<file path="src/rtl/apb_pkg.sv">
// apb_pkg: shared FSM encoding and default sizes for the APB arbitrating master
package apb_pkg;
  localparam int APB_AW = 9;
  localparam int APB_DW = 8;
  localparam int APB_TMO = 16;
  typedef enum logic [1:0] {IDLE, SETUP, ACCESS, RESP} apb_state_t;
endpackage

</file>
<file path="src/rtl/apb_rr_arb2.sv">
// apb_rr_arb2: two-way round-robin arbiter, last-grant bit moves only on a grant
module apb_rr_arb2 (
  input  logic       pclk,
  input  logic       presetn,
  input  logic [1:0] req,
  input  logic       en,
  output logic [1:0] gnt
);
  logic last;
  always_comb gnt = !en ? 2'b00 : &req ? (last ? 2'b01 : 2'b10) : req;
  always_ff @(posedge pclk) begin
    if (!presetn) last <= 1'b1;
    else if (|gnt) last <= gnt[1];
  end
endmodule

</file>
<file path="src/rtl/apb_arb_master.sv">
// apb_arb_master: arbitrates two requesters onto one APB master port with a wait-cycle timeout
module apb_arb_master
  import apb_pkg::*;
#(
  parameter int AW  = APB_AW,
  parameter int DW  = APB_DW,
  parameter int TMO = APB_TMO
) (
  input  logic          pclk,
  input  logic          presetn,
  input  logic          req0_valid,
  output logic          req0_ready,
  input  logic          req0_write,
  input  logic [AW-1:0] req0_addr,
  input  logic [DW-1:0] req0_wdata,
  input  logic          req1_valid,
  output logic          req1_ready,
  input  logic          req1_write,
  input  logic [AW-1:0] req1_addr,
  input  logic [DW-1:0] req1_wdata,
  output logic          rsp_valid,
  output logic          rsp_id,
  output logic [DW-1:0] rsp_rdata,
  output logic          rsp_err,
  output logic          psel1,
  output logic          psel2,
  output logic          penable,
  output logic          pwrite,
  output logic [AW-1:0] paddr,
  output logic [DW-1:0] pwdata,
  input  logic [DW-1:0] prdata,
  input  logic          pready,
  input  logic          pslverr
);
  localparam int CW = $clog2(TMO + 1);
  apb_state_t state, nxt;
  logic [CW-1:0] cnt;
  logic [1:0] gnt;
  logic id, wr, err, tmo, busy;
  logic [AW-1:0] addr;
  logic [DW-1:0] wdata, rdata;
  // reset gates the grant so no ready can leak out while presetn is low
  apb_rr_arb2 u_arb (
    .pclk    (pclk),
    .presetn (presetn),
    .req     ({req1_valid, req0_valid}),
    .en      (presetn && state == IDLE),
    .gnt     (gnt)
  );
  assign tmo = cnt == CW'(TMO - 1);
  always_comb begin
    nxt = state == IDLE ? (|gnt ? SETUP : IDLE) :
          state == SETUP ? ACCESS :
          state == ACCESS ? (pready || tmo ? RESP : ACCESS) : IDLE;
    busy = state == SETUP || state == ACCESS;
    req0_ready = gnt[0];
    req1_ready = gnt[1];
    psel1 = busy && !addr[AW-1];
    psel2 = busy && addr[AW-1];
    penable = state == ACCESS;
    pwrite = wr;
    paddr = addr;
    pwdata = wdata;
    rsp_valid = state == RESP;
    rsp_id = rsp_valid && id;
    rsp_rdata = rsp_valid ? rdata : '0;
    rsp_err = rsp_valid && err;
  end
  always_ff @(posedge pclk) begin
    if (!presetn) begin
      state <= IDLE;
      cnt <= '0;
      id <= 1'b0;
      wr <= 1'b0;
      addr <= '0;
      wdata <= '0;
      rdata <= '0;
      err <= 1'b0;
    end else begin
      state <= nxt;
      if (state == IDLE && |gnt) begin
        id <= gnt[1];
        wr <= gnt[1] ? req1_write : req0_write;
        addr <= gnt[1] ? req1_addr : req0_addr;
        wdata <= gnt[1] ? req1_wdata : req0_wdata;
        cnt <= '0;
      end
      // pready wins over the timeout on the last allowed ACCESS cycle
      if (state == ACCESS) begin
        if (pready) begin
          rdata <= wr ? '0 : prdata;
          err <= pslverr;
        end else if (tmo) begin
          rdata <= '0;
          err <= 1'b1;
        end else cnt <= cnt + CW'(1);
      end
    end
  end
endmodule

</file>
<file path="config.mk">
export PLATFORM = ihp-sg13g2
export DESIGN_NAME = apb_arb_master
export DESIGN_NICKNAME = d
export VERILOG_FILES = /design/src/rtl/apb_pkg.sv /design/src/rtl/apb_rr_arb2.sv /design/src/rtl/apb_arb_master.sv
export SDC_FILE = /design/constraint.sdc
export NUM_CORES = 1
export LEC_CHECK = 0
export ABC_AREA = 1
export BUFFER_PORTS_ARGS = -buffer_cell sg13g2_buf_2
export CAP_MARGIN = 15
export CORE_UTILIZATION = 50
export CTS_BUF_LIST = sg13g2_buf_8 sg13g2_buf_16
export CTS_CLUSTER_DIAMETER = 50
export CTS_CLUSTER_SIZE = 5
export DETAILED_ROUTE_END_ITERATION = 8
export PLACE_DENSITY = 0.77
export SYNTH_ARGS = -nofsm -noshare
export SYNTH_HDL_FRONTEND = slang
export SYNTH_HIERARCHICAL = 1
export SYNTH_SLANG_ARGS = --single-unit
</file>
<file path="constraint.sdc">
create_clock -name pclk -period 1.84 [get_ports pclk]
set_input_delay 0.092 -clock pclk [delete_from_list [all_inputs] [get_ports pclk]]
set_output_delay 0.092 -clock pclk [all_outputs]
set_load 0.05 [all_outputs]
</file>
==> results.md, run 1 <==
* Post-route ant nets at 0
* Placed cell area at about 4500 µm²
* Clock Latency Late Sink at 0.17 ns
* First-pass GRT wire length at around 12,000 µm
* Layout overhead on the synthesized area at 34.9%
* WP buf/inv at 4
* Slew margin rel. at a little under nine tenths
* DR DRC count at 0
* CP max stage delay at roughly 0.20 ns
* # clock sinks at 36
* Reg2reg start: state[0]
* Share of post-route cells with drive strength above 1 at between 20 and 30%
* Prevailing post-synth register cell: dfrbpq_1
* Global route total overflow at 0
* IO Pins at 84
* Vias in the first global route at between 2,000 and 2,500
* Initial Util at a little over half
* Register area share after synthesis at 49.9%
* Placement Rows at 21
* Slowest CP cell: dfrbpq_1
* Crit path to: paddr[5]
* # Taps at 0
* DP Wirelength at 6260 µm
* Final GP Congestion at between 0.5 and 0.6
* Die Height at 119 µm
* Pwr/cell area at 470 nW/µm²
* Leak pwr at around 140 nW
* Worst Setup SP: state[0]
* Setup violations, final at 0
* Status: completed
* Routed WL per cell at around 20 µm
* Fillers at ~350
* Clock Pin Slew Worst Setup and Hold Paths at 0.03 ns
* Total GRT Usage at between 7 and 8%
* Worst endpoint required time at approximately 1.9 ns
* Maximum vdd drop at 5.60 mV
* 1st-pass router iterations at 4
* Max-fanout violation count at 0
* Startpoint types: register
* Ant diodes at 0
* Core area at 6630 µm²
* Fmax achieved at between 600 and 700 MHz
* Slew Limit Fails at 0
* Dpl cells at between 300 and 400
* Worst setup margin at about 0.3 ns
* Worst-margin pin slew at 0.369 ns
* Largest delay share family, worst path: buffers and inverters
* Fin Setup TNS at 0 ns
* Critical R2R Capture: paddr[5]
* R2R setup slack at between 0.3 and 0.4 ns
* Post-layout util at about 72%
* Crit path DAT at 1.58 ns
* CTS root buffer: buf_8
* Final Power at between 2 and 2.5 mW
* Vias per std cell at between 5 and 6
* Total wire length at ~7500 µm
* Area of the multi-input gates at between 1000 and 1500 µm²
* Commonest non-fill, non-tap cells in the layout: 84 x buf_2, 49 x a21oi_1, 36 x dfrbpq_1, 36 x tiehi, 28 x nor2b_1
* 1st-iter DRT viols at 89
* Max-cap violations at 0
* Initial antenna violation count at 0
* Yosys warning total at 4
* Die width at roughly 120 µm
* Syn Area/Cell at approximately 15 µm²
* FF/Latch Area at roughly 1800 µm²
* Register bit total from synthesis at 36
* Post-cts resize count at 0
* Port-buffer cells at 83
* RSZ-0062 raised after global routing: false
* Setup crit end kind: register
* Worst Skew at 0.00197 ns
* Pin count of the biggest net entering global routing at 9
* Pre-CTS setup slack at 0.330 ns
* Commonest non-fill, non-tap cell in the layout: buf_2
* Cell area after synthesis at about 3500 µm²
* Post-CTS Setup Inserts at 0
* Tcrit/Tclk final at a little over four fifths
* Fin cells at roughly 380
* Tmin final at between 1.5 and 2 ns
* Nets at approximately 420
* Synth Instances at between 200 and 250
* Num CTS Buffers at 9
* Crit Path Class: reg -> reg
* CP Max Fanout at 8
* Critical path depth at 11
* Worst min-delay path class: in -> reg
* TritonCTS clock tree: done
* H-tree levels at 3
* Cells along the critical path: nor2_1 -> inv_1 -> nor2_1 -> nand2_2 -> a21oi_1 -> buf_1 -> buf_1 -> buf_1 -> nor2b_1 -> a21oi_1 -> a21oi_1
* Post-synth cell types at 23
* Max Root-Sink Buffers at 2
* Vias at 1,893
* Design area at around 4800 µm²
* Reg2Reg Depth at 11
* Final Hold Fails at 0
* Cts hold-fix bufs at 0
* Die area at around 14,000 µm²
* Final hold slack at between 0.1 and 0.15 ns
-- worst reg2reg max path: stages, from the launching register on --
cell,delay [ns]
dfrbpq_1,0.20
nor2_1,0.09
inv_1,0.05
nor2_1,0.13
nand2_2,0.10
a21oi_1,0.11
buf_1,0.17
buf_1,0.16
buf_1,0.18
nor2b_1,0.07
a21oi_1,0.07
a21oi_1,0.07
-- registers in the layout, indices dropped and copies added, names as in the netlist --
name	flops
pwdata	8
cnt	5
id	1
paddr	9
state	2
err	1
pwrite	1
u_arb/last	1
rdata	8
-- logic make-up after synthesis --
kind of cell	count (synthesis)	share of synthesized area, %
and+or+nand+nor	89	21.9
other	2	0.411
buffers and inverters	36	7.65
xor gates and xnor gates	1	0.411
AOI/OAI and AO/OA	76	19.7
DFF	36	49.9
-- layer usage --
| layer | wire, µm | global-route usage [%] | part of all wire [%] | vias to the layer above |
|---|---|---|---|---|
| Metal1 | - | - | - | 1056 |
| Metal2 | 4140 | 19.8 | 55 | 800 |
| Metal3 | 3200 | 11.7 | 42 | 37 |
| Metal4 | 209 | 0.168 | 2.8 | 0 |
| Metal5 | 0 | 0 | 0 | - |
-- worst min path at each step --
| stage | from | end | cells after the start |
|---|---|---|---|
| after detailed placement | prdata[3] | rdata[3] | 3 |
| after global placement | err | err | 2 |
| after CTS | prdata[3] | rdata[3] | 3 |
| after floorplan | pready | rdata[1] | 2 |
| final | prdata[6] | rdata[6] | 3 |
| after global routing | prdata[6] | rdata[6] | 3 |
-- cell usage after synthesis, types with 3 or more instances --
cell type   n  share of area [%]
inv_1      22                3.4
nor2_1     19                3.9
o21ai_1    26                6.7
nand2_2     6                1.8
a21oi_1    49                 13
buf_2       3               0.77
nand4_1     4                1.2
nor2b_1    28                7.2
nand3_1    12                3.1
buf_1       6                1.2
dfrbpq_1   36                 50
nand2_1    16                3.3
-- power by group --
group | internal, mW | total (mW) | switching (mW)
logic | 0.145 | 0.449 | 0.304
registers | 1.18 | 1.22 | 0.0336
clock network | 0.365 | 0.574 | 0.209
-- area by class of cell --
| cell class | count | area share [%] |
|---|---|---|
| Clock buffer | 9 | 4.45 |
| Timing Repair Buffer | 101 | 18.6 |
| Tie cell | 36 | 5.48 |
| Sequential cell | 36 | 37.0 |
| Multi-Input combinational cell | 166 | 31.1 |
| Clock inverter | 4 | 0.457 |
| Inverter | 24 | 2.89 |
Power figures use the tool's default switching activity.
==> run 2, diff against run 1 <==
--- a/config.mk
+++ b/config.mk
@@ -8,12 +8,12 @@
 export ABC_AREA = 1
 export BUFFER_PORTS_ARGS = -buffer_cell sg13g2_buf_2
 export CAP_MARGIN = 15
-export CORE_UTILIZATION = 50
+export CORE_UTILIZATION = 45
 export CTS_BUF_LIST = sg13g2_buf_8 sg13g2_buf_16
 export CTS_CLUSTER_DIAMETER = 50
 export CTS_CLUSTER_SIZE = 5
 export DETAILED_ROUTE_END_ITERATION = 8
-export PLACE_DENSITY = 0.77
+export PLACE_DENSITY = 0.73
 export SYNTH_ARGS = -nofsm -noshare
 export SYNTH_HDL_FRONTEND = slang
 export SYNTH_HIERARCHICAL = 1
==> constraint.sdc (replaced) <==
create_clock -name pclk -period 1.25 [get_ports pclk]
set_input_delay 0.0625 -clock pclk [delete_from_list [all_inputs] [get_ports pclk]]
set_output_delay 0.0625 -clock pclk [all_outputs]
set_load 0.05 [all_outputs]
==> run 2 against run 1 <==
  * Cell count up 2.7%
  * Clock skew increased by 0.0020 ns
  * Hold slack worse by 0.030 ns
  * Critical endpoint is now paddr[6]
  * Highest routed layer unchanged
==> results.md, run 2 (synthesis results as in run 1) <==
* Total wire length at just under 8000 µm
* Total GRT Usage at about 7.1%
* Routed WL per cell at between 20 and 25 µm
* Metal4 WL at ~140 µm
* Slew Limit Fails at 0
* Startpoint types: register
* CTS root buffer: buf_8
* Metal3 WL at between 3000 and 4000 µm
* TritonCTS clock tree: done
* Placed cell area at approximately 4600 µm²
* R2R setup slack at 0.06 ns
* Commonest non-fill, non-tap cells in the layout: 86 x buf_2, 45 x a21oi_1, 36 x tiehi
* Reg2reg start: state[0]
* DR DRC count at 0
* Final hold slack at slightly above 0.09 ns
* Post-route ant nets at 0
* IO Pins at 84
* Tmin final at between 1 and 1.5 ns
* Port-buffer cells at between 80 and 90
* # clock sinks at 36
* Status: completed
* Vias at roughly 1,900
* Worst-margin pin slew at between 0.3 and 0.4 ns
* Worst endpoint required time at between 1 and 1.5 ns
* # Taps at 0
* Reg2Reg Depth at 11
* Share of post-route cells with drive strength above 1 at between 30% and 40%
* Cts hold-fix bufs at 0
* Final Hold Fails at 0
* Maximum vdd drop at ~6.6 mV
* Tcrit/Tclk final at around 95%
* Die Height at between 100 and 150 µm
* FF/Latch Area at 1770 µm²
* Crit path DAT at 1.23 ns
* Initial Util at between 40% and 50%
* Slowest CP cell: dfrbpq_2
* Critical R2R Capture: paddr[6]
* Initial antenna violation count at 0
* Pre-CTS setup slack at -0.00187 ns
* Pin count of the biggest net entering global routing at 9
* Ant diodes at 0
* Vias per std cell at slightly below 5
* Slew margin rel. at between 80% and 90%
* Nets at 431
* Fillers at between 400 and 500
* Worst Skew at 0.00393 ns
* Hold depth at 3
* Core area at about 7700 µm²
* Die width at roughly 120 µm
* Min-delay src: prdata[4]
* Max reg flops at 9
* Setup violations, final at 0
* DP Wirelength at approximately 6400 µm
* Num CTS Buffers at 9
* Commonest non-fill, non-tap cell in the layout: buf_2
* H-tree levels at 3
* Layout overhead on the synthesized area at 41.2%
* Clock Latency Late Sink at 0.17 ns
* CP Max Fanout at 8
* Fmax achieved at approximately 840 MHz
* First-pass GRT wire length at between 10,000 and 15,000 µm
* CP max stage delay at 0.20 ns
* Cells along the critical path: nor2_2 -> inv_1 -> nor2_2 -> nand2_2 -> a21oi_2 -> buf_8 -> buf_2 -> buf_2 -> nor2b_1 -> a21oi_1 -> a21oi_1
* Worst min-delay path class: in -> reg
* 1st-iter DRT viols at approximately 130
* Global route total overflow at 0
* Worst setup margin at 0.0634 ns
* DRT Metal2 WL at ~4500 µm
* Design area at 4990 µm²
* Final GP Congestion at 0.535
* Crit Path Class: reg -> reg
* Max Root-Sink Buffers at 2
* 1st-pass router iterations at 4
* Placement Rows at 23
* Die area at between 15,000 and 20,000 µm²
* Leak pwr at 189 nW
* Area of the multi-input gates at 1520 µm²
* Clock Pin Slew Worst Setup and Hold Paths at around 0.030 ns
* Setup crit end kind: register
* Vias in the first global route at 1,906
* Pwr/cell area at 682 nW/µm²
* Max-fanout violation count at 0
* Max-cap violations at 0
* Hold Path End: rdata[4]
## run 2: what timing repair did
action,CTS,global route
resized for setup,3,17
setup endpoints to repair,3,20
setup buffers,1,3
pin swaps,1,4
## run 2: layout make-up
cell class	instances	share of cell area (%)
clock inverter	7	0.764
timing repair buffer	108	20.9
clock buffer	9	4.25
tie	36	5.24
inverter	24	2.87
sequential	36	35.4
multi-input combinational	166	30.5
## run 2: worst max-delay path, delay by kind of cell, from the launching register on
kind	cells	cell delay, ns
AO/OA/AOI/OAI	3	0.23
AND/OR/NAND/NOR	4	0.26
buffers and inverters	4	0.37
flip-flops	1	0.20
## run 2: worst max-delay path by stage
stage	cells past startpoint	slack [ns]	to	start
detailed placement	11	-0.002	paddr[0]	state[1]
floorplan	10	-0.06	pwrite	state[1]
global placement	10	0.06	paddr[0]	state[1]
global route	10	-0.03	pwdata[6]	state[0]
finish	11	0.06	paddr[6]	state[0]
CTS	9	0.02	req1_ready	state[1]
## run 2: per-stage QoR
step | utilization (%) | instances | setup TNS (ns) | total power, mW
floorplan | - | 274 | -0.740 | 2.28
global placement | 60.0 | 366 | 0 | 2.48
detailed placement | 60.0 | 366 | -0.00187 | 2.50
CTS | 63.6 | 383 | 0 | 3.39
global route | 65.0 | 386 | -0.217 | 3.55
finish | 65.0 | 386 | 0 | 3.40
## run 2: power breakdown
part           internal, mW  switching (mW)
Sequential             1.74          0.0552
Clock                 0.545           0.327
Combinational         0.270           0.465
Total                  2.56           0.847
## run 2: per-layer routing
layer   global-route usage, %  part of all wire, %  up-vias
Metal4                      0                  1.7        0
Metal2                   19.0                   57      785
Metal3                   10.4                   41       30
Metal1                      -                    -     1075
Metal5                      0                    0        -
==> run 3, diff against run 2 <==
--- a/config.mk
+++ b/config.mk
@@ -8,6 +8,7 @@
 export ABC_AREA = 1
 export BUFFER_PORTS_ARGS = -buffer_cell sg13g2_buf_2
 export CAP_MARGIN = 15
+export CORE_ASPECT_RATIO = 1.1
 export CORE_UTILIZATION = 45
 export CTS_BUF_LIST = sg13g2_buf_8 sg13g2_buf_16
 export CTS_CLUSTER_DIAMETER = 50
==> run 3 against run 2 <==
  * Hold slack worse by 0.0036 ns
  * Combinational power is 2% lower
  * Setup slack improved by 0.0084 ns
  * Clock skew is 0.0010 ns lower
  * Maximum frequency up 0.71%
  * Highest routed layer unchanged
==> results.md, run 3 (synthesis results as in run 1) <==
* Status: completed
* Hold Path End: rdata[5]
* CP max stage delay at 0.19 ns
* Die Height at between 100 and 150 µm
* Critical R2R Capture: pwdata[1]
* Fillers at about 420
* Crit Path Class: reg -> reg
* CP Max Fanout at 8
* CTS root buffer: buf_8
* Hold depth at 3
* Vias per std cell at slightly below 5
* Maximum vdd drop at between 10 and 15 mV
* Fmax achieved at between 800 and 900 MHz
* Tcrit/Tclk final at 94.3%
* Die width at between 100 and 150 µm
* Leak pwr at approximately 190 nW
* # clock sinks at 36
* TritonCTS clock tree: done
* Cells along the critical path: nor2_2 -> inv_1 -> nor2_2 -> nand2_2 -> a21oi_2 -> o21ai_1 -> inv_4 -> buf_4 -> o21ai_1 -> a21oi_1
* Total wire length at about 7800 µm
* Crit path DAT at 1.22 ns
* Commonest non-fill, non-tap cells in the layout: 88 x buf_2, 46 x a21oi_1, 36 x tiehi
* Metal4 WL at between 70 and 80 µm
* Max-cap violations at 0
* Design area at between 4000 and 5000 µm²
* Tmin final at 1.18 ns
* Worst Skew at 0.00288 ns
* Vias in the first global route at roughly 1,900
* Nets at roughly 430
* Worst endpoint required time at about 1.3 ns
* Int Power at ~2.5 mW
* Clock Latency Late Sink at about 0.17 ns
* Flop pwr share at between 50% and 60%
* # Taps at 0
* Worst-margin pin slew at 0.307 ns
* WP buf/inv at 3
* Num CTS Buffers at 9
* IO Pins at 84
* Post-route ant nets at 0
* Worst Setup SP: state[1]
* RSZ-0062 raised after global routing: true
* Global route total overflow at 0
* Largest delay share family, worst path: compound AO/OA/AOI/OAI gates
* Setup violations, final at 0
* Slew margin rel. at between 80 and 90%
* DP Wirelength at approximately 6300 µm
* Final Power at 3.38 mW
* Commonest non-fill, non-tap cell in the layout: buf_2
* Die area at approximately 15,000 µm²
* Setup crit end kind: register
* Fin Setup TNS at 0 ns
* Clk network pwr share at 25.6%
* 1st-pass router iterations at 4
* Routed WL per cell at 20.1 µm
* Pin count of the biggest net entering global routing at 9
* Pwr/cell area at slightly below 700 nW/µm²
* Switching part of the total power at around a quarter
* Clock Pin Slew Worst Setup and Hold Paths at 0.03 ns
* Slew Limit Fails at 0
* Placement Rows at 24
* Final GP Congestion at approximately 0.58
* Layout overhead on the synthesized area at 40.5%
* Reg2reg start: state[1]
* Top sig layer: Metal4
* Ant diodes at 0
* Startpoint types: register
* Max Root-Sink Buffers at 2
* Vias at 1,880
* 1st-iter DRT viols at between 80 and 90
* Final Hold Fails at 0
* Post-layout util at roughly 65%
* Port-buffer cells at just over 80
* Logic pwr share at a little over a fifth
* Reg2Reg Depth at 10
* First-pass GRT wire length at 11,900 µm
* DR DRC count at 0
* Share of post-route cells with drive strength above 1 at 32.0%
* Placed cell area at 4610 µm²
* DRT Metal2 WL at 4450 µm
* H-tree levels at 3
* Metal3 WL at around 3300 µm
* Initial antenna violation count at 0
* Slowest CP cell: dfrbpq_2
* Initial Util at a little under half
* Switch Pwr at around 0.84 mW
* Max-fanout violation count at 0
* Worst min-delay path class: in -> reg
* Final hold slack at roughly 0.087 ns
* Core area at 7620 µm²
* R2R setup slack at between 0.07 and 0.08 ns
* Max reg flops at 9
* Min-delay src: presetn
* Total GRT Usage at between 7 and 8%
run 3: cell type report:
| cell class | instances | area (µm²) | area share [%] |
|---|---|---|---|
| Tie cell | 36 | 261 | 5.27 |
| Clock buffer | 9 | 212 | 4.28 |
| Clock inverter | 7 | 38.1 | 0.768 |
| Sequential cell | 36 | 1770 | 35.6 |
| Inverter | 24 | 142 | 2.85 |
| Multi-Input combinational cell | 166 | 1510 | 30.5 |
| Timing Repair Buffer | 109 | 1030 | 20.8 |
run 3: worst max-delay path by stage:
stage                     depth (start not counted)  slack, ns    endpoint
after floorplan                                  10      -0.06      pwrite
after global placement                           10        0.1   pwdata[3]
after detailed placement                         10       0.04   pwdata[1]
after CTS                                         9      0.008  req1_ready
after global routing                             10      -0.02    paddr[2]
final                                            10       0.07   pwdata[1]
run 3: worst register-to-register path: cells and delay by family (launching register included):
kind | cells | stage delay, ns
flip-flops | 1 | 0.19
AO/OA/AOI/OAI | 4 | 0.39
AND/OR/NAND/NOR | 3 | 0.25
buffers and inverters | 3 | 0.23
run 3: power by group through the flow:
| stage | combinational, mW | clock [mW] | sequential, mW |
|---|---|---|---|
| finish | 0.720 | 0.866 | 1.79 |
| global route | 0.780 | 0.938 | 1.80 |
| CTS | 0.687 | 0.887 | 1.80 |
| detailed placement | 0.682 | 0 | 1.81 |
| global placement | 0.673 | 0 | 1.80 |
| floorplan | 0.319 | 0 | 1.96 |
run 3: routing by layer:
metal	track usage [%]	vias to the layer above
Metal1	-	1077
Metal2	18.8	780
Metal3	10.7	23
Metal4	0	0
Metal5	0	-
run 3: what timing repair did:
action                     CTS  global route
resized for setup            2            14
hold buffers                 0             0
setup buffers                0             5
gates cloned                 0             0
pin swaps                    0             3
setup endpoints to repair    1            21
run 3: through the flow:
step                      setup WS, ns  std cells
after global placement          0.0962        366
after global routing           -0.0216        387
final                           0.0718        387
after detailed placement        0.0444        366
after CTS                      0.00790        382
after floorplan                -0.0624        274
